==> src/rtl/gc_dispenser.sv <==
// gc_dispenser: hands out loop indices gc + k*gd to N_CORE cores from a fork-loaded budget.
// Optional macro GC_DISPENSER_ROTATE_EN: rank from a rotating pointer instead of core 0.
module gc_dispenser #(
    parameter int N_CORE    = 5,
    parameter int GC_WIDTH  = 32,
    parameter int GD_WIDTH  = 32,
    parameter int CNT_WIDTH = 16
) (
    input  logic                            i_clk,
    input  logic                            i_reset,
    input  logic                            i_fork_valid,
    input  logic [GC_WIDTH-1:0]             i_fork_gc,
    input  logic [GD_WIDTH-1:0]             i_fork_gd,
    input  logic [CNT_WIDTH-1:0]            i_fork_count,
    input  logic [N_CORE-1:0]               i_req_valid,
    output logic [N_CORE-1:0]               o_req_ready,
    output logic [N_CORE-1:0]               o_grant_valid,
    output logic [N_CORE-1:0][GC_WIDTH-1:0] o_grant_gc,
    output logic                            o_active,
    output logic                            o_exhausted,
    output logic [CNT_WIDTH-1:0]            o_remaining
);
    localparam int RW = $clog2(N_CORE + 1);
    localparam int CW = (RW > CNT_WIDTH) ? RW : CNT_WIDTH;
    localparam int XW = (GC_WIDTH > GD_WIDTH) ? GC_WIDTH : GD_WIDTH;
    localparam int PW = (N_CORE > 1) ? $clog2(N_CORE) : 1;

    typedef enum logic [1:0] {S_IDLE, S_ACTIVE, S_DONE} state_t;

    state_t                          r_state;
    state_t                          w_state_next;
    logic [GC_WIDTH-1:0]             r_gc;
    logic [GD_WIDTH-1:0]             r_gd;
    logic [CNT_WIDTH-1:0]            r_remaining;
    logic [N_CORE-1:0]               r_grant_valid;
    logic [N_CORE-1:0][GC_WIDTH-1:0] r_grant_gc;

    logic [N_CORE-1:0][RW-1:0]       w_rank;
    logic [RW-1:0]                   w_nvalid;
    logic                            w_accept_en;
    logic [N_CORE-1:0]               w_ready;
    logic [CNT_WIDTH-1:0]            w_n;
    logic [XW-1:0]                   w_gd_x;
    logic [GC_WIDTH-1:0]             w_gd_ext;
    logic [N_CORE-1:0][GC_WIDTH-1:0] w_index;

`ifdef GC_DISPENSER_ROTATE_EN
    logic [PW-1:0]                   r_ptr;
    logic [PW-1:0]                   w_last;
    logic [PW-1:0]                   w_ptr_next;
`endif

    // Rank each valid request by how many valid requests precede it in priority order.
    always_comb begin
        int idx;
        w_rank   = '0;
        w_nvalid = '0;
`ifdef GC_DISPENSER_ROTATE_EN
        w_last   = '0;
`endif
        for (int k = 0; k < N_CORE; k++) begin
`ifdef GC_DISPENSER_ROTATE_EN
            idx = int'(r_ptr) + k;
            if (idx >= N_CORE) idx = idx - N_CORE;
            if (i_req_valid[idx] && (CW'(w_nvalid) + CW'(1) == CW'(r_remaining)))
                w_last = PW'(idx);
`else
            idx = k;
`endif
            w_rank[idx] = w_nvalid;
            if (i_req_valid[idx]) w_nvalid = w_nvalid + RW'(1);
        end
    end

    // A fork or reset in the same cycle suppresses every acceptance.
    always_comb begin
        w_accept_en = (r_state == S_ACTIVE) && !i_fork_valid && !i_reset;
        w_ready     = '0;
        w_n         = '0;
        for (int i = 0; i < N_CORE; i++)
            w_ready[i] = w_accept_en && i_req_valid[i] && (CW'(w_rank[i]) < CW'(r_remaining));
        if (w_accept_en)
            w_n = (CW'(w_nvalid) < CW'(r_remaining)) ? CNT_WIDTH'(w_nvalid) : r_remaining;
    end

    assign w_gd_x   = XW'($signed(r_gd));
    assign w_gd_ext = w_gd_x[GC_WIDTH-1:0];

    always_comb begin
        for (int i = 0; i < N_CORE; i++)
            w_index[i] = r_gc + GC_WIDTH'(w_rank[i]) * w_gd_ext;
    end

    always_ff @(posedge i_clk) begin
        if (i_reset) r_state <= S_IDLE;
        else         r_state <= w_state_next;
    end

    always_comb begin
        w_state_next = r_state;
        if (i_fork_valid)
            w_state_next = (i_fork_count != '0) ? S_ACTIVE : S_DONE;
        else if (w_accept_en && (w_n == r_remaining))
            w_state_next = S_DONE;
        o_active    = (r_state == S_ACTIVE);
        o_exhausted = (r_state == S_DONE);
    end

    always_ff @(posedge i_clk) begin
        if (i_reset) begin
            r_gc        <= '0;
            r_gd        <= '0;
            r_remaining <= '0;
        end else if (i_fork_valid) begin
            r_gc        <= i_fork_gc;
            r_gd        <= i_fork_gd;
            r_remaining <= i_fork_count;
        end else if (w_accept_en) begin
            r_gc        <= r_gc + GC_WIDTH'(w_n) * w_gd_ext;
            r_remaining <= r_remaining - w_n;
        end
    end

    // Grant values are only overwritten for accepted cores so idle lanes hold their last index.
    always_ff @(posedge i_clk) begin
        if (i_reset) begin
            r_grant_valid <= '0;
            r_grant_gc    <= '0;
        end else begin
            r_grant_valid <= w_ready;
            for (int i = 0; i < N_CORE; i++)
                if (w_ready[i]) r_grant_gc[i] <= w_index[i];
        end
    end

`ifdef GC_DISPENSER_ROTATE_EN
    assign w_ptr_next = (w_last == PW'(N_CORE - 1)) ? '0 : w_last + PW'(1);

    // The pointer only moves past the last winner when the budget truncates the request set.
    always_ff @(posedge i_clk) begin
        if (i_reset || i_fork_valid)
            r_ptr <= '0;
        else if (w_accept_en && (CW'(r_remaining) < CW'(w_nvalid)))
            r_ptr <= w_ptr_next;
    end
`endif

    assign o_req_ready   = w_ready;
    assign o_grant_valid = r_grant_valid;
    assign o_grant_gc    = r_grant_gc;
    assign o_remaining   = r_remaining;
endmodule

==> config.mk <==
export PLATFORM = asap7
export DESIGN_NAME = gc_dispenser
export DESIGN_NICKNAME = d
export VERILOG_FILES = /design/src/rtl/gc_dispenser.sv
export SDC_FILE = /design/constraint.sdc
export NUM_CORES = 1
export LEC_CHECK = 0
export CORE_MARGIN = 0.5
export CORE_UTILIZATION = 35
export CORNER = TC
export DETAILED_ROUTE_END_ITERATION = 12
export DONT_BUFFER_PORTS = 1
export SLEW_MARGIN = 20
export SYNTH_ARGS = -nofsm -noshare
export SYNTH_HDL_FRONTEND = slang
export SYNTH_SLANG_ARGS = --single-unit
==> constraint.sdc <==
# times in ps, capacitances in fF
create_clock -name i_clk -period 1990 [get_ports i_clk]
set_input_delay 398 -clock i_clk [delete_from_list [all_inputs] [get_ports i_clk]]
set_output_delay 398 -clock i_clk [all_outputs]
set_load 0.5 [all_outputs]
==> asap7_excerpts/config.mk <==
# From asap7/config.mk (excerpt)
# A value set with ?= is a default, which the design's own settings replace.
export DONT_USE_CELLS          = *x1p*_ASAP7* *xp*_ASAP7*
export DONT_USE_CELLS          += SDF* ICG*
export IO_PLACER_H             ?= M4
export IO_PLACER_V             ?= M5
export PLACE_DENSITY ?= 0.60
export MIN_ROUTING_LAYER       ?= M2
export MIN_CLK_ROUTING_LAYER   ?= M4
export MAX_ROUTING_LAYER       ?= M7
==> asap7_excerpts/tech.lef <==
# From asap7/lef/asap7_tech_1x_201209.lef (excerpt)
LAYER M1
  TYPE ROUTING ;
  DIRECTION VERTICAL ;
  PITCH 0.036 ;
  WIDTH 0.018 ;
END M1
LAYER M2
  TYPE ROUTING ;
  DIRECTION HORIZONTAL ;
  WIDTH 0.018 ;
  PITCH 0.045 0.036 ;
END M2
LAYER M3
  TYPE ROUTING ;
  DIRECTION VERTICAL ;
  PITCH 0.036 ;
  WIDTH 0.018 ;
END M3
LAYER M4
  TYPE ROUTING ;
  DIRECTION HORIZONTAL ;
  PITCH 0.048 ;
  WIDTH 0.024 ;
END M4
LAYER M5
  TYPE ROUTING ;
  DIRECTION VERTICAL ;
  PITCH 0.048 ;
  WIDTH 0.024 ;
END M5
LAYER M6
  TYPE ROUTING ;
  DIRECTION HORIZONTAL ;
  PITCH 0.064 ;
  WIDTH 0.032 ;
END M6
LAYER M7
  TYPE ROUTING ;
  DIRECTION VERTICAL ;
  PITCH 0.064 ;
  WIDTH 0.032 ;
  TYPE ROUTING ;
  DIRECTION VERTICAL ;
END M7
# From asap7/lef/asap7sc7p5t_28_R_1x_220121a.lef (excerpt)
SITE asap7sc7p5t
  CLASS CORE ;
  SIZE 0.054 BY 0.270 ;
END asap7sc7p5t
==> asap7_excerpts/setRC.tcl <==
# From asap7/setRC.tcl (excerpt)
# Resistance in kohm and capacitance in fF, per um of wire. Final timing uses extracted values instead.
set_layer_rc -layer M2 -resistance 4.62311E-02 -capacitance 1.84542E-01
set_layer_rc -layer M3 -resistance 3.63251E-02 -capacitance 1.53955E-01
set_layer_rc -layer M4 -resistance 2.03083E-02 -capacitance 1.89434E-01
set_layer_rc -layer M5 -resistance 1.93005E-02 -capacitance 1.71593E-01
set_layer_rc -layer M6 -resistance 1.18619E-02 -capacitance 1.76146E-01
set_layer_rc -layer M7 -resistance 1.25311E-02 -capacitance 1.47030E-01
set_wire_rc -signal -resistance 3.23151E-02 -capacitance 1.73323E-01
set_wire_rc -clock -resistance 5.13971E-02 -capacitance 1.44549E-01
==> asap7_excerpts/cells.lib <==
/* An excerpt, not the whole library; the values are those that the flow read. Cells: for some kinds
   of gate, the type with the most instances after synthesis of the first run. It also covers part
   of the worst setup path after synthesis of the first run. Delay tables are given for some arcs of
   that path, cut to the rows and columns near its slews and loads. The other tables are samples,
   cut to their first index points. Units and nominal conditions, the same in each file, are given
   once. Other cells, attributes and tables are omitted. */
/* asap7/lib/NLDM/asap7sc7p5t_AO_RVT_TT_nldm_211120.lib.gz */
library (asap7sc7p5t_AO_RVT_TT_nldm_211120) {
  delay_model : table_lookup;
  capacitive_load_unit (1,ff);
  leakage_power_unit : "1pW";
  time_unit : "1ps";
  voltage_unit : "1V";
  nom_temperature : 25;
  nom_voltage : 0.7;
  operating_conditions (PVT_0P7V_25C) {
    process : 1;
    temperature : 25;
    voltage : 0.7;
  }
  lu_table_template (delay_template_7x7_x1) {
    variable_1 : input_net_transition;
    variable_2 : total_output_net_capacitance;
  }
  cell (AO21x1_ASAP7_75t_R) {
    area : 0.08748;
    pin (Y) {
      direction : output;
      function : "(A1 * A2) + (B)";
      timing () {
        related_pin : "A2";
        timing_sense : positive_unate;
        timing_type : combinational;
        cell_fall (delay_template_7x7_x1) {
          index_1 ("5, 10, 20");
          index_2 ("0.72, 1.44, 2.88");
          values ( \
            "18.8993, 21.9158, 27.1458", \
            "20.3209, 23.341, 28.467", \
            "23.3386, 26.3504, 31.5679" \
          );
        }
      }
    }
    pin (A1) {
      direction : input;
      capacitance : 0.556025;
    }
    pin (A2) {
      direction : input;
      capacitance : 0.57002;
    }
    pin (B) {
      direction : input;
      capacitance : 0.570737;
    }
  }
}
/* asap7/lib/NLDM/asap7sc7p5t_INVBUF_RVT_TT_nldm_220122.lib.gz */
library (asap7sc7p5t_INVBUF_RVT_TT_nldm_211120) {
  lu_table_template (delay_template_7x7_x1) {
    variable_1 : input_net_transition;
    variable_2 : total_output_net_capacitance;
  }
  cell (BUFx6f_ASAP7_75t_R) {
    area : 0.1458;
    pin (Y) {
      direction : output;
      function : "A";
      timing () {
        related_pin : "A";
        timing_sense : positive_unate;
        timing_type : combinational;
        cell_fall (delay_template_7x7_x1) {
          index_1 ("5, 10, 20");
          index_2 ("2.88, 5.76, 11.52");
          values ( \
            "15.8558, 18.1043, 21.8641", \
            "17.6858, 19.9362, 23.7036", \
            "21.2604, 23.4789, 27.2467" \
          );
        }
      }
    }
    pin (A) {
      direction : input;
      capacitance : 1.20287;
    }
  }
  cell (INVx1_ASAP7_75t_R) {
    area : 0.04374;
    leakage_power () {
      value : 51.1588;
    }
    pin (Y) {
      direction : output;
      function : "!A";
      timing () {
        related_pin : "A";
        timing_sense : negative_unate;
        timing_type : combinational;
        cell_fall (delay_template_7x7_x1) {
          index_1 ("80, 160");
          index_2 ("0.72, 1.44, 2.88");
          values ( \
            "17.3575, 23.7179, 33.1966", \
            "22.5185, 31.2389, 44.3655" \
          );
        }
      }
    }
    pin (A) {
      direction : input;
      capacitance : 0.619928;
    }
  }
}
/* asap7/lib/NLDM/asap7sc7p5t_OA_RVT_TT_nldm_211120.lib.gz */
library (asap7sc7p5t_OA_RVT_TT_nldm_211120) {
  lu_table_template (delay_template_7x7_x1) {
    variable_1 : input_net_transition;
    variable_2 : total_output_net_capacitance;
  }
  cell (OA211x2_ASAP7_75t_R) {
    area : 0.11664;
    leakage_power () {
      value : 158.446;
    }
    pin (Y) {
      direction : output;
      function : "(A1 * B * C) + (A2 * B * C)";
    }
    pin (A1) {
      direction : input;
      capacitance : 0.488092;
    }
    pin (A2) {
      direction : input;
      capacitance : 0.516908;
    }
    pin (B) {
      direction : input;
      capacitance : 0.393812;
    }
    pin (C) {
      direction : input;
      capacitance : 0.404454;
    }
  }
  cell (OAI21x1_ASAP7_75t_R) {
    area : 0.11664;
    pin (Y) {
      direction : output;
      function : "(!A1 * !A2) + (!B)";
      timing () {
        related_pin : "A1";
        timing_sense : negative_unate;
        timing_type : combinational;
        cell_fall (delay_template_7x7_x1) {
          index_1 ("5, 10, 20");
          index_2 ("0.72, 1.44");
          values ( \
            "7.64595, 9.78613", \
            "8.78214, 10.9496", \
            "10.4612, 12.9974" \
          );
        }
      }
    }
    pin (A1) {
      direction : input;
      capacitance : 1.1124;
    }
    pin (A2) {
      direction : input;
      capacitance : 0.952497;
    }
    pin (B) {
      direction : input;
      capacitance : 1.25069;
    }
  }
}
/* asap7/lib/NLDM/asap7sc7p5t_SIMPLE_RVT_TT_nldm_211120.lib.gz */
library (asap7sc7p5t_SIMPLE_RVT_TT_nldm_211120) {
  power_lut_template (power_template_7x7_x1) {
    variable_1 : input_transition_time;
    variable_2 : total_output_net_capacitance;
  }
  cell (NAND2x1_ASAP7_75t_R) {
    area : 0.08748;
    leakage_power () {
      value : 91.2355;
    }
    pin (Y) {
      direction : output;
      function : "(!A) + (!B)";
    }
    pin (A) {
      direction : input;
      capacitance : 0.990183;
    }
    pin (B) {
      direction : input;
      capacitance : 0.990331;
    }
  }
  cell (XNOR2x2_ASAP7_75t_R) {
    area : 0.16038;
    leakage_power () {
      value : 236.537;
    }
    pin (Y) {
      direction : output;
      function : "(A * B) + (!A * !B)";
      internal_power () {
        related_pin : "B";
        when : "!A";
        rise_power (power_template_7x7_x1) {
          index_1 ("5, 10, 20");
          index_2 ("1.44, 2.88");
          values ( \
            "0.489691, 0.497529", \
            "0.485732, 0.493245", \
            "0.479902, 0.487415" \
          );
        }
      }
    }
    pin (A) {
      direction : input;
      capacitance : 0.972655;
    }
    pin (B) {
      direction : input;
      capacitance : 0.940348;
    }
  }
}
==> Word level (Yosys, flattened, before mapping) <==
Index checks and enable logic that the tools add are counted.
{ "word_totals": {"reg_bits": 247, "input_bits": 88, "output_inout_bits": 188, "word_cells": 66} }
{ "classes": {"addsub": 10, "multipliers": 5, "order_cmp": 6, "eq_ne": 3, "n_mux": 14, "n_reduce_logical": 18} }
{ "ops": {"columns": ["operator", "count"], "rows": [
  ["$add A32 B32 Y32", 5],
  ["$mul A3 B32 Y32", 4],
  ["$lt A3 B16 Y1", 5],
  ["$mux W16", 4],
  ["$mux W32", 2],
  ["$mul A16 B32 Y32", 1],
  ["$eq A16 B16 Y1", 1],
  ["$lt A1 B16 Y1 const A", 1],
  ["$reduce_bool A16 Y1", 1],
  ["$sub A16 B16 Y16", 1],
  ["$logic_and A1 B1 Y1", 13],
  ["$add A3 B1 Y3 const B", 4],
  ["$mux W3", 4],
  ["$mux W2", 3],
  ["$reduce_bool A2 Y1", 2],
  ["$eq A2 B1 Y1 const B", 1],
  ["$eq A2 B2 Y1 const B", 1],
  ["$logic_not A1 Y1", 2],
  ["$mux W1", 1]
]} }

==> Depth between registers and ports, before layout <==
Gate-level depths: netlist of the first run.
{ "logic_depth": {"word_depth": 16, "ltp_mapped": 36, "mapped_depth_nobuf": 31} }

==> Worst setup path before layout of the first run <==
OpenSTA, ideal clock, no wires.
{ "synth_timing": {"kind": "in2reg", "startpoint": "input i_req_valid[0]", "endpoint": "register r_gc[27]", "setup_ps": 20.5, "arrival_ps": 1591.0, "t_required_ps": 1969.5, "slack_ps": 378.6, "stages": 36, "path_buffers": 9, "path_cell_list": "BUFx6f -> XNOR2x2 -> BUFx2 -> XNOR2x2 -> INVx1 -> BUFx2 -> BUFx2 -> FAx1 -> INVx1 -> OR3x1 -> AND3x1 -> AO32x2 -> AOI211x1 -> BUFx6f -> BUFx2 -> BUFx2 -> BUFx2 -> AND2x2 -> XNOR2x2 -> FAx1 -> INVx1 -> FAx1 -> NOR2x1 -> NAND2x1 -> AOI21x1 -> OR5x1 -> BUFx6f -> FAx1 -> OR2x2 -> OA21x2 -> OAI21x1 -> AO21x1 -> AO21x1 -> AO21x1 -> XOR2x2 -> AO32x1"} }
{ "synth_via": {"elab_chain_len": 16} }
{ "synth_lines": {"columns": ["item", "line_no", "source"], "rows": [
  ["start, declared", "15", "input logic [N_CORE-1:0] i_req_valid,"],
  ["$mux W1 *", "71", "if (i_req_valid[idx]) w_nvalid = w_nvalid + RW'(1);"],
  ["$add A3 B1 Y3", "71", null],
  ["$mux W3 *", "71", null],
  ["$add A3 B1 Y3", "71", null],
  ["$mux W3 *", "71", null],
  ["$add A3 B1 Y3", "71", null],
  ["$mux W3 *", "71", null],
  ["$add A3 B1 Y3", "71", null],
  ["$mux W3 *", "71", null],
  ["$lt A3 B16 Y1", "83", "w_n = (CW'(w_nvalid) < CW'(r_remaining)) ? CNT_WIDTH'(w_nvalid) : r_remaining;"],
  ["$mux W16 *", "83", null],
  ["$mux W16 *", "82", "if (w_accept_en)"],
  ["$mul A16 B32 Y32 *", "119", "r_gc <= r_gc + GC_WIDTH'(w_n) * w_gd_ext;"],
  ["$add A32 B32 Y32 *", "119", null],
  ["$mux W32 *", "118", "end else if (w_accept_en) begin"],
  ["$mux W32 *", "114", "end else if (i_fork_valid) begin"],
  ["end signal, assigned", "115", "r_gc <= i_fork_gc;"],
  ["end signal, assigned", "119", null],
  ["end, declared", "32", "logic [GC_WIDTH-1:0] r_gc;"]
]} }
Every way passes the cells marked *; elsewhere a longest branch is shown, timed or not. The select of a mux whose other input is x is not followed.
A chain may end at the register's enable or synchronous reset.

==> Worst setup path after layout of the first run <==
Same ends and word-level chain as after synthesis.

==> The excerpt's cells in the synthesized netlist of the first run <==
{ "synth_cell_usage": {"columns": ["cell_type", "count", "area_um2"], "rows": [
  ["INVx1", 403, 17.627],
  ["XNOR2x2", 266, 42.661],
  ["OA211x2", 253, 29.510],
  ["NAND2x1", 253, 22.132],
  ["AO21x1", 129, 11.285],
  ["OAI21x1", 45, 5.249],
  ["BUFx6f", 6, 0.875],
  ["types not in the excerpt (40)", 1869, 256.725],
  ["all cells", 3224, 386.064]
]} }

==> Worst setup path after synthesis of the first run, arc by arc <==
OpenSTA, ideal clock, no wires.
{ "synth_launch": {"kind": "in2reg", "port_arrival_ps": 398.0} }
{ "synth_path_arcs": {"columns": ["cell_type", "pins", "edge_in_out", "input_slew_ps", "fanout", "load_fF", "cell_delay_ps", "out_arrival_ps"], "rows": [
  ["BUFx6f", "A->Y", "fall->fall", 0.0, 9, 6.74, 16.9, 414.9],
  ["XNOR2x2", "A->Y", "fall->rise", 12.3, 5, 3.50, 35.5, 450.4],
  ["BUFx2", "A->Y", "rise->rise", 21.2, 10, 6.17, 32.7, 483.1],
  ["XNOR2x2", "B->Y", "rise->fall", 30.8, 7, 4.31, 46.9, 530.0],
  ["INVx1", "A->Y", "fall->rise", 21.5, 7, 4.95, 29.8, 559.8],
  ["BUFx2", "A->Y", "rise->rise", 46.5, 10, 5.52, 37.8, 597.7],
  ["BUFx2", "A->Y", "rise->rise", 28.6, 10, 5.89, 34.2, 631.9],
  ["FAx1", "CI->SN", "rise->rise", 29.7, 4, 2.69, 77.0, 708.9],
  ["INVx1", "A->Y", "rise->fall", 84.6, 2, 1.42, 24.0, 732.9],
  ["OR3x1", "C->Y", "fall->fall", 27.5, 2, 1.57, 36.7, 769.6],
  ["AND3x1", "B->Y", "fall->fall", 18.1, 2, 1.33, 21.4, 791.0],
  ["AO32x2", "B1->Y", "fall->fall", 12.2, 4, 2.49, 40.4, 831.3],
  ["(+13 left out)", null, null, null, null, null, null, null],
  ["AOI21x1", "B->Y", "rise->fall", 23.6, 1, 0.47, 10.3, 1303.4],
  ["OR5x1", "B->Y", "fall->fall", 15.1, 1, 1.20, 45.5, 1348.9],
  ["BUFx6f", "A->Y", "fall->fall", 19.8, 2, 1.99, 20.5, 1369.4],
  ["FAx1", "CI->CON", "fall->rise", 7.1, 2, 1.46, 25.2, 1394.6],
  ["OR2x2", "A->Y", "rise->rise", 48.2, 1, 0.55, 29.4, 1424.0],
  ["OA21x2", "A1->Y", "rise->rise", 8.7, 2, 1.70, 22.8, 1446.8],
  ["OAI21x1", "A1->Y", "rise->fall", 13.3, 2, 1.38, 11.5, 1458.3],
  ["AO21x1", "A1->Y", "fall->fall", 15.3, 2, 1.38, 25.7, 1483.9],
  ["AO21x1", "A1->Y", "fall->fall", 14.2, 3, 2.08, 27.9, 1511.8],
  ["AO21x1", "A2->Y", "fall->fall", 18.6, 1, 0.96, 23.9, 1535.8],
  ["XOR2x2", "B->Y", "fall->rise", 11.6, 1, 0.47, 32.3, 1568.1],
  ["AO32x1", "A3->Y", "rise->rise", 8.6, 1, 0.56, 22.9, 1591.0]
]} }
{ "synth_capture": {"arrival_ps": 1591.0, "t_required_ps": 1969.5, "slack_ps": 378.6} }

==> metrics.csv, run 1 <==
metric;value;unit
cts_tree;done;
grt_pass1_vias;24000;
dp.cells;3307;
min-delay-start;o_grant_gc[122]$_SDFFE_PP0P_;
die_y;34.2;um
cp.required;2064;ps
vdd_ir_drop_max;0.544;mV
port_buffers;0;
final_layout_size_suffix_gt1_frac;0.444;
dpl.hpwl;8.15;mm
synth.top_cell.area_share;0.187;
slowest_stage;FAx1;
dp_slack;314;ps
groute.usage.overall;0.104;
drc;0;
final_cells;3337;
cts_buffers;17;
cp-start-kind;input pin;
max_freq;614;MHz
p_leak;354;nW
slew_violations;0;
fin_ws;362;ps
max_stage_delay;111;ps
synth_cell_types;47;
cp_top_family;adder cells;
dr_wl_m4;1.08;mm
clockBufferDepth;3;
die_x;34.2;um
syn_avg_cell_area;0.120;sq um
hold_depth;2;
reg2reg_depth;22;
post_drt_wl_per_cell;3.14;um
vias_per_cell;8.42;
path_clk_slew;15;ps
wl_m3;5.18;mm
rrSetupSlack;823;ps
drtPass1Iterations;5;
clkSinkCount;247;
synth_area;386;sq um
hold_viol;0;
syn_nets;3415;
status;finished, final reports clean;
clockRootBuffer;BUFx8;
cts_resized;0;
tightest_slew;227;ps
critPathBufInv;4;
ys_ff_latch;247;
r2r-end;r_gc[27]$_SDFFE_PP0P_;
min_period;1628;ps
ant_nets;0;
yosysSeqAreaShare;0.187;
grt_pass1_wl;15.0;mm
core;0.00109;sq mm
wl_m2;3.84;mm
pin_count;276;
clk_latency;92;ps
async_reset_ff_frac;0;
holdPathEnd;o_grant_gc[122]$_SDFFE_PP0P_;
grt-ovfl-total;0;
area_delta_synth_final;-0.0756;%
fillCellCount;5395;
n_antenna_cell;0;
setup-tns-final;0;ps
r2r-start;r_state[0]$_SDFFE_PP0P_;
die-area;0.00117;sq mm
crit_arrival;1702;ps
cpMostUsedCell;FAx1;
hold_buffers;0;
final.period_utilization;0.818;
critical_path.max_fanout;63;
wl;10.5;mm
grt_max_degree;107;
syn_inst;3224;
end_kind;flip-flop;
max-cap-violations;0;
yosys_warnings;1;
worst_clock_skew;10.1;ps
rows;122;
place_congestion;0.597;
start_util;0.353;
cts.htree.levels;1;
hp-class;reg -> reg;
vias;28100;
post-cts-setup-buffers;0;
drtIter0Drc;690;
path_class;in -> reg;
synth_top_cell_by_area;DFFHQNx1;
power_density;1240;mW/mm^2
synthTopCellsByArea;DFFHQNx1, XNOR2x2, OA211x2, XOR2x2, NAND2x1;
rsz0062_at_grt;no;
setup_viol;0;
fin_nets;3212;
ys.flop_type;DFFHQNx1;
maxSlewHeadroom;0.290;
-- per-stage QoR --
step           total power [W]  utilization  hold WS (ps)  instance area [sq um]
2_1_floorplan         0.000342            -          61.3                    386
3_3_place_gp          0.000357        0.347          62.9                    379
3_5_place_dp          0.000357        0.347          63.7                    379
4_1_cts               0.000480        0.353          63.8                    385
5_1_grt               0.000493        0.353          67.7                    386
6_report              0.000479        0.353          63.5                    386
-- worst register-to-register path, delay by kind of cell, from the launching register on --
kind	cells	stage delay, ps
AOI/OAI and AO/OA	8	314
and+or+nand+nor	7	431
adders and majority gates	3	231
buffers and inverters	2	48
xor gates and xnor gates	2	72
DFF	1	57
-- worst max path at each step --
stage | startpoint | end | slack [ps] | depth (start not counted)
floorplan | i_req_valid[0] | r_gc[27]$_SDFFE_PP0P_ | 379 | 36
global placement | i_req_valid[0] | r_gc[27]$_SDFFE_PP0P_ | 324 | 28
detailed placement | i_req_valid[0] | r_gc[27]$_SDFFE_PP0P_ | 314 | 28
CTS | i_req_valid[0] | r_gc[27]$_SDFFE_PP0P_ | 414 | 28
global route | i_req_valid[0] | r_gc[27]$_SDFFE_PP0P_ | 339 | 28
finish | i_req_valid[0] | r_gc[27]$_SDFFE_PP0P_ | 362 | 28
-- flip-flops by register name, summed over array words and instances (netlist names) --
signal,count
r_gd,32
o_grant_gc,160
o_grant_valid,5
o_remaining,16
r_state,2
r_gc,32
-- logic make-up (layout without fill, tap and decap cells) --
family          after synthesis  count (layout)  share of synthesized area
simple gates                931             931                      0.215
xor+xnor                    441             441                      0.183
compound gates              747             747                      0.231
fa+ha+maj                   207             207                     0.0898
buf+inv                     651             458                     0.0936
flops                       247             247                      0.187
-- placed cells by master, fill, tap and decap left out, drive strengths merged, types with 2 or more instances in the layout --
cell type / count
OR2: 134
OA222: 39
AO221: 12
OA211: 253
OAI21: 45
AO32: 27
OA31: 6
XNOR2: 268
MAJ: 104
AND4: 20
AO211: 2
OR3: 98
AOI221: 2
AND2: 178
OR5: 5
BUF: 50
INV: 408
AOI211: 13
XOR2: 173
OR4: 40
AOI21: 25
OA22: 25
OAI22: 30
AO21: 133
NAND3: 6
AND5: 3
OA21: 94
NOR2: 115
AOI22: 17
AND3: 79
DFFHQN: 247
AO31: 3
OA33: 2
FA: 103
NAND2: 253
AO22: 17
-- layout make-up --
class | instances | area [sq um] | area share
clock buffer | 26 | 6.39 | 0.0166
multi-input combinational | 2326 | 278 | 0.720
sequential | 247 | 72.0 | 0.187
inverter | 405 | 17.8 | 0.0462
tap | 306 | 8.92 | 0.0231
clock inverter | 3 | 0.248 | 0.000643
timing repair buffer | 24 | 2.45 | 0.00635
-- layer usage --
layer | global-route usage | up-vias | part of all wire
M7 | 0 | - | 0
M6 | 0 | 0 | 0
M5 | 0.0215 | 2 | 0.036
M4 | 0.0362 | 232 | 0.10
M3 | 0.217 | 1588 | 0.49
M2 | 0.228 | 16100 | 0.37
M1 | - | 10200 | -
-- synthesized netlist by cell type (4+ instances only) --
master,count
AOI22x1,17
NOR2x1,114
OA211x2,253
XNOR2x2,266
AOI21x1,25
OA22x2,25
OR3x1,98
AND3x1,79
AO221x1,12
BUFx2,239
BUFx6f,6
DFFHQNx1,247
OA222x2,39
AND2x2,178
OA21x2,94
OR2x2,134
AND4x1,19
OAI22x1,30
AO32x1,26
AO22x1,17
AOI211x1,13
AO21x1,129
NAND2x1,253
INVx1,403
NAND3x1,5
OR4x1,40
OA31x2,6
XOR2x2,173
MAJx2,104
AO21x2,4
FAx1,103
OAI21x1,45
OR5x1,5
-- report_power, final --
| part | switching (W) | total (W) | internal, W |
|---|---|---|---|
| clock network | 0.0000581 | 0.000125 | 0.0000671 |
| logic | 0.0000916 | 0.000184 | 0.0000919 |
| registers | 0.0000151 | 0.000170 | 0.000155 |
| total | 0.000165 | 0.000479 | 0.000314 |
Note: power is estimated with default switching activity, not from simulation.
==> run 2: changes to the inputs <==
==> constraint.sdc (replaced) <==
# times in ps, capacitances in fF
create_clock -name i_clk -period 1510 [get_ports i_clk]
set_input_delay 302 -clock i_clk [delete_from_list [all_inputs] [get_ports i_clk]]
set_output_delay 302 -clock i_clk [all_outputs]
set_load 0.5 [all_outputs]
==> run 2 against run 1 <==
Net effect:
- utilization is 0.28 points higher
- non-clock buffer count rose by 4
- sequential power grew 31%
- clock-buffer cell count decreased by 2
- clock skew increased by 2.6 ps
- critical path type unchanged
- critical endpoint is now o_grant_gc[158]$_SDFFE_PP0P_
- largest power group unchanged
==> metrics.csv, run 2 (synthesized netlist as in run 1, its figures left out) <==
metric;value;unit;change
die_y;34.2;um;unchanged
start_util;0.353;;unchanged
end_kind;flip-flop;;unchanged
die_x;34.2;um;unchanged
path_clk_slew;19;ps;was 15 ps
setup_viol;0;;unchanged
setup-tns-final;0;ps;unchanged
post_drt_wl_per_cell;3.11;um;was 3.14 um
place_congestion;0.590;;was 0.597
grt_pass1_wl;14.9;mm;was 15.0 mm
pin_count;276;;unchanged
critical_path.max_fanout;63;;unchanged
p_leak;359;nW;was 354 nW
fin_total_pwr;0.000663;W;was 0.000479 W
crit_arrival;1429;ps;was 1702 ps
layout_common_cells;INVx1, XNOR2x2, NAND2x1, OA211x2, DFFHQNx1;;unchanged
cp_top_family;adder cells;;unchanged
drtPass1Iterations;6;;was 5
largest_reg_flops;160;;unchanged
grt_max_degree;107;;unchanged
min_period;1353;ps;
rsz0062_at_grt;no;;unchanged
dr_wl_m4;1.11;mm;was 1.08 mm
post-cts-setup-buffers;0;;unchanged
grt_pass1_vias;24000;;about the same
max-cap-violations;0;;unchanged
clk_latency;97;ps;was 92 ps
vdd_ir_drop_max;0.815;mV;was 0.544 mV
n_antenna_cell;0;;unchanged
ant_nets;0;;unchanged
vias;27800;;was 28100
port_buffers;0;;unchanged
final_layout_size_suffix_gt1_frac;0.446;;was 0.444
clockRootBuffer;BUFx8;;unchanged
cts.htree.levels;1;;unchanged
final.period_utilization;0.896;;
max_freq;739;MHz;
final_util;0.356;;was 0.353
rrSetupSlack;399;ps;was 823 ps
cts_resized;0;;unchanged
slowest_stage;FAx1;;unchanged
cp-start-kind;input pin;;unchanged
cts_tree;done;;unchanged
maxSlewHeadroom;0.344;;was 0.290
groute.usage.overall;0.103;;was 0.104
status;finished, final reports clean;;unchanged
holdWs;62.8;ps;was 63.5 ps
grt-ovfl-total;0;;unchanged
wl_m3;5.17;mm;was 5.18 mm
tightest_slew;210;ps;was 227 ps
cts_buffers;17;;unchanged
cpMostUsedCell;MAJx2;;was FAx1
area_delta_synth_final;0.721;%;was -0.0756%
wl_m2;3.77;mm;was 3.84 mm
fillCellCount;5412;;was 5395
clockBufferDepth;3;;unchanged
drc;0;;unchanged
wl;10.4;mm;was 10.5 mm
core;0.00109;sq mm;unchanged
critPathBufInv;2;;was 4
max_stage_delay;107;ps;was 111 ps
power_density;1700;mW/mm^2;was 1240 mW/mm^2
drtIter0Drc;833;;was 690
die-area;0.00117;sq mm;unchanged
hold_buffers;0;;unchanged
dpl.hpwl;8.04;mm;was 8.15 mm
layout_commonest_cell;INVx1;;unchanged
rows;122;;unchanged
hp-class;reg -> reg;;unchanged
vias_per_cell;8.32;;was 8.42
hold_viol;0;;unchanged
path_class;in -> reg;;unchanged
worst_clock_skew;12.7;ps;was 10.1 ps
fin_nets;3216;;was 3212
slew_violations;0;;unchanged
clkSinkCount;247;;unchanged
cp.required;1586;ps;was 2064 ps
run 2: cell count changes in the layout (fill, tap and decap cells not counted), moves of 2 or more:
cell    before  now
BUFx24       1    8
BUFx2        4    1
BUFx3       21   23
BUFx10       2    0
BUFx4f       2    0
run 2: final cells by class:
cell class,count,area [sq um],share of cell area
timing repair buffer,28,3.32,0.00855
tap,306,8.92,0.0229
multi-input combinational,2326,278,0.715
inverter,405,17.8,0.0459
sequential,247,72.0,0.185
clock inverter,6,1.11,0.00285
clock buffer,24,7.71,0.0198
run 2: report_power, final:
| part | leakage [nW] | total [W] | internal (W) | switching (W) |
|---|---|---|---|---|
| Combinational | 291 | 0.000243 | 0.000122 | 0.000121 |
| Sequential | 54.8 | 0.000223 | 0.000203 | 0.0000199 |
| Clock | 13.1 | 0.000197 | 0.000113 | 0.0000835 |
| Total | 359 | 0.000663 | 0.000438 | 0.000224 |
run 2: per-stage QoR:
step,setup WS (ps),instance area [sq um],cells
6_report,157,389,3342
5_1_grt,142,389,3342
4_1_cts,193,388,3340
3_5_place_dp,92.5,379,3310
3_3_place_gp,102,379,3310
2_1_floorplan,3.53,386,3224
run 2: path summary, 6_finish.rpt:
path | start | cells after the start | endpoint
setup / recovery | i_req_valid[0] | 29 | o_grant_gc[158]$_SDFFE_PP0P_
hold / removal | o_grant_gc[94]$_SDFFE_PP0P_ | 2 | o_grant_gc[94]$_SDFFE_PP0P_
setup reg to reg | r_gd[1]$_SDFFE_PP0P_ | 29 | o_grant_gc[158]$_SDFFE_PP0P_
hold reg to reg | o_grant_gc[94]$_SDFFE_PP0P_ | 2 | o_grant_gc[94]$_SDFFE_PP0P_
run 2: metal layers:
| layer | global-route usage | vias up | part of all wire |
|---|---|---|---|
| M7 | 0 | - | 0 |
| M6 | 0 | 0 | 0.0012 |
| M5 | 0.0202 | 10 | 0.034 |
| M4 | 0.0380 | 248 | 0.11 |
| M3 | 0.215 | 1558 | 0.50 |
| M2 | 0.225 | 15800 | 0.36 |
| M1 | - | 10200 | - |
run 2: worst reg2reg max path, delay by kind of cell (launching register included):
kind / cells / stage delay, ps
flops: 1 / 109
fa+ha+maj: 12 / 434
simple gates: 6 / 164
xor+xnor: 1 / 26
compound gates: 8 / 262
buf+inv: 2 / 100
==> run 3: changes to the inputs <==
--- a/config.mk
+++ b/config.mk
@@ -5,11 +5,15 @@
 export SDC_FILE = /design/constraint.sdc
 export NUM_CORES = 1
 export LEC_CHECK = 0
+export CELL_PAD_IN_SITES_DETAIL_PLACEMENT = 0
+export CELL_PAD_IN_SITES_GLOBAL_PLACEMENT = 1
 export CORE_MARGIN = 0.5
-export CORE_UTILIZATION = 35
+export CORE_UTILIZATION = 40
 export CORNER = TC
 export DETAILED_ROUTE_END_ITERATION = 12
 export DONT_BUFFER_PORTS = 1
+export PLACE_DENSITY_LB_ADDON = 0.1
+export REMOVE_ABC_BUFFERS = 1
 export SLEW_MARGIN = 20
 export SYNTH_ARGS = -nofsm -noshare
 export SYNTH_HDL_FRONTEND = slang
==> run 3 against run 2 <==
Net effect:
- global-route usage increased by 1.6 points
- clock skew decreased by 2.7 ps
- non-clock buffer count increased by 5
- setup slack got worse by 3.3 ps
- wire length increased by 1.3%
- power decreased by 3.3%
- die area decreased by 12%
- sequential share of layout area increased by 0.091 points
- utilization increased by 5.0 points
- critical path type unchanged
- largest cell class unchanged
- highest routed layer is now M7
==> metrics.csv, run 3 (synthesized netlist as in run 1, its figures left out) <==
metric;value;unit;change
fin_ws;154;ps;was 157 ps
fin_nets;3222;;was 3216
port_buffers;0;;unchanged
min_period;1356;ps;was 1353 ps
core;954;sq um;was 0.00109 sq mm
ant_nets;0;;unchanged
dp_slack;72.4;ps;was 92.5 ps
final_cells;3328;;was 3342
pin_count;276;;unchanged
status;finished, final reports clean;;unchanged
clk_latency;94;ps;was 97 ps
maxSlewHeadroom;0.271;;was 0.344
cts_buffers;18;;was 17
die_y;32.1;um;was 34.2 um
cp.required;1585;ps;was 1586 ps
drtPass1Iterations;4;;was 6
crit_arrival;1432;ps;was 1429 ps
hold_viol;0;;unchanged
layout_common_cells;INVx1, XNOR2x2, NAND2x1, OA211x2, DFFHQNx1;;unchanged
area_delta_synth_final;0.230;%;was 0.721%
clkSinkCount;247;;unchanged
reg2reg_depth;29;;unchanged
place_congestion;0.596;;was 0.590
vias;28300;;was 27800
rows;114;;was 122
cts_resized;0;;unchanged
cts_tree;done;;unchanged
rrSetupSlack;392;ps;was 399 ps
path_class;in -> reg;;unchanged
p_leak;356;nW;was 359 nW
layout_commonest_cell;INVx1;;unchanged
rsz0062_at_grt;no;;unchanged
worst_clock_skew;10.1;ps;was 12.7 ps
grt_pass1_wl;15.2;mm;was 14.9 mm
clockBufferDepth;3;;unchanged
drc;0;;unchanged
setup_viol;0;;unchanged
dpl.hpwl;7.73;mm;was 8.04 mm
max-cap-violations;0;;unchanged
clockRootBuffer;BUFx8;;unchanged
cts.htree.levels;1;;unchanged
grt_pass1_vias;25100;;was 24000
critical_path.max_fanout;64;;was 63
final_layout_size_suffix_gt1_frac;0.447;;was 0.446
vias_per_cell;8.51;;was 8.32
end_kind;flip-flop;;unchanged
largest_reg_flops;160;;unchanged
endpoint;r_gc[27]$_SDFFE_PP0P_;;was o_grant_gc[158]$_SDFFE_PP0P_
final.period_utilization;0.898;;was 0.896
power_density;1660;mW/mm^2;was 1700 mW/mm^2
vdd_ir_drop_max;0.780;mV;was 0.815 mV
drtIter0Drc;606;;was 833
cp-start-kind;input pin;;unchanged
n_antenna_cell;0;;unchanged
slew_violations;0;;unchanged
post-cts-setup-buffers;0;;unchanged
start_util;0.405;;was 0.353
hold_buffers;0;;unchanged
critical_path.startpoint;i_req_valid[0];;unchanged
max_freq;737;MHz;was 739 MHz
path_clk_slew;16;ps;was 19 ps
min-delay-start;o_grant_gc[94]$_SDFFE_PP0P_;;unchanged
hp-class;reg -> reg;;unchanged
r2r-end;o_grant_gc[158]$_SDFFE_PP0P_;;unchanged
dp.cells;3297;;was 3310
die-area;0.00103;sq mm;was 0.00117 sq mm
die_x;32.1;um;was 34.2 um
fillCellCount;4939;;was 5412
grt-ovfl-total;0;;unchanged
final_util;0.406;;was 0.356
grt_max_degree;80;;was 107
tightest_slew;233;ps;was 210 ps
wl;10.5;mm;was 10.4 mm
r2r-start;r_gd[1]$_SDFFE_PP0P_;;unchanged
fin_total_pwr;0.000641;W;was 0.000663 W
post_drt_wl_per_cell;3.17;um;was 3.11 um
groute.usage.overall;0.119;;was 0.103
==> run 3: worst min path at each step <==
stage	cells after the start	to	slack, ps
global placement	2	o_grant_gc[94]$_SDFFE_PP0P_	63
detailed placement	2	o_grant_gc[94]$_SDFFE_PP0P_	64
CTS	2	o_grant_gc[94]$_SDFFE_PP0P_	64
finish	2	o_grant_gc[94]$_SDFFE_PP0P_	63
global route	2	o_grant_gc[94]$_SDFFE_PP0P_	68
floorplan	2	o_grant_gc[122]$_SDFFE_PP0P_	61
==> run 3: layer usage <==
layer	global-route usage	vias up	routed length [um]	part of all wire
M1	-	10200	-	-
M2	0.299	16300	4500	0.43
M3	0.227	1614	4800	0.45
M4	0.0289	234	914	0.087
M5	0.0254	3	331	0.031
M6	0	3	0	0
M7	0	-	5	0.00047
==> run 3: layout make-up <==
type                            instances  area (sq um)  share of cell area
Multi-Input combinational cell       2326           278               0.718
Timing Repair Buffer                   33          3.18             0.00821
Sequential cell                       247          72.0               0.186
Clock buffer                           24          6.47              0.0167
Tap cell                              286          8.34              0.0216
Clock inverter                          7          1.18             0.00305
Inverter                              405          17.8              0.0461
==> run 3: worst max-delay path, cell delays in order <==
cell and delay, ps:
XNOR2x2 41, XNOR2x2 37, INVx1 17, BUFx3 56
FAx1 115, INVx1 33, OR3x1 29, AND3x1 31
AO32x2 38, AOI211x1 28, BUFx6f 40, AND2x2 40
FAx1 86, INVx1 20, FAx1 113, NOR2x1 42
NAND2x1 22, AOI21x1 13, OR5x1 55, FAx1 35
OR2x2 30, OA21x2 24, OAI21x1 13, AO21x1 28
AO21x1 31, AO21x1 26, XOR2x2 34, AO32x1 24
==> run 3: stage by stage <==
| stage | area (sq um) | hold WS (ps) | setup TNS [ps] |
|---|---|---|---|
| floorplan | 368 | 61.3 | -6543 |
| global placement | 379 | 63.5 | 0 |
| CTS | 387 | 64.0 | 0 |
| finish | 387 | 63.5 | 0 |
| global route | 387 | 68.2 | 0 |
| detailed placement | 379 | 63.5 | 0 |
==> run 3: where the power goes <==
group	internal, W	switching [W]	total, W
logic	0.000122	0.000121	0.000243
registers	0.000204	0.0000194	0.000223
clock network	0.0000926	0.0000822	0.000175
total	0.000418	0.000222	0.000641
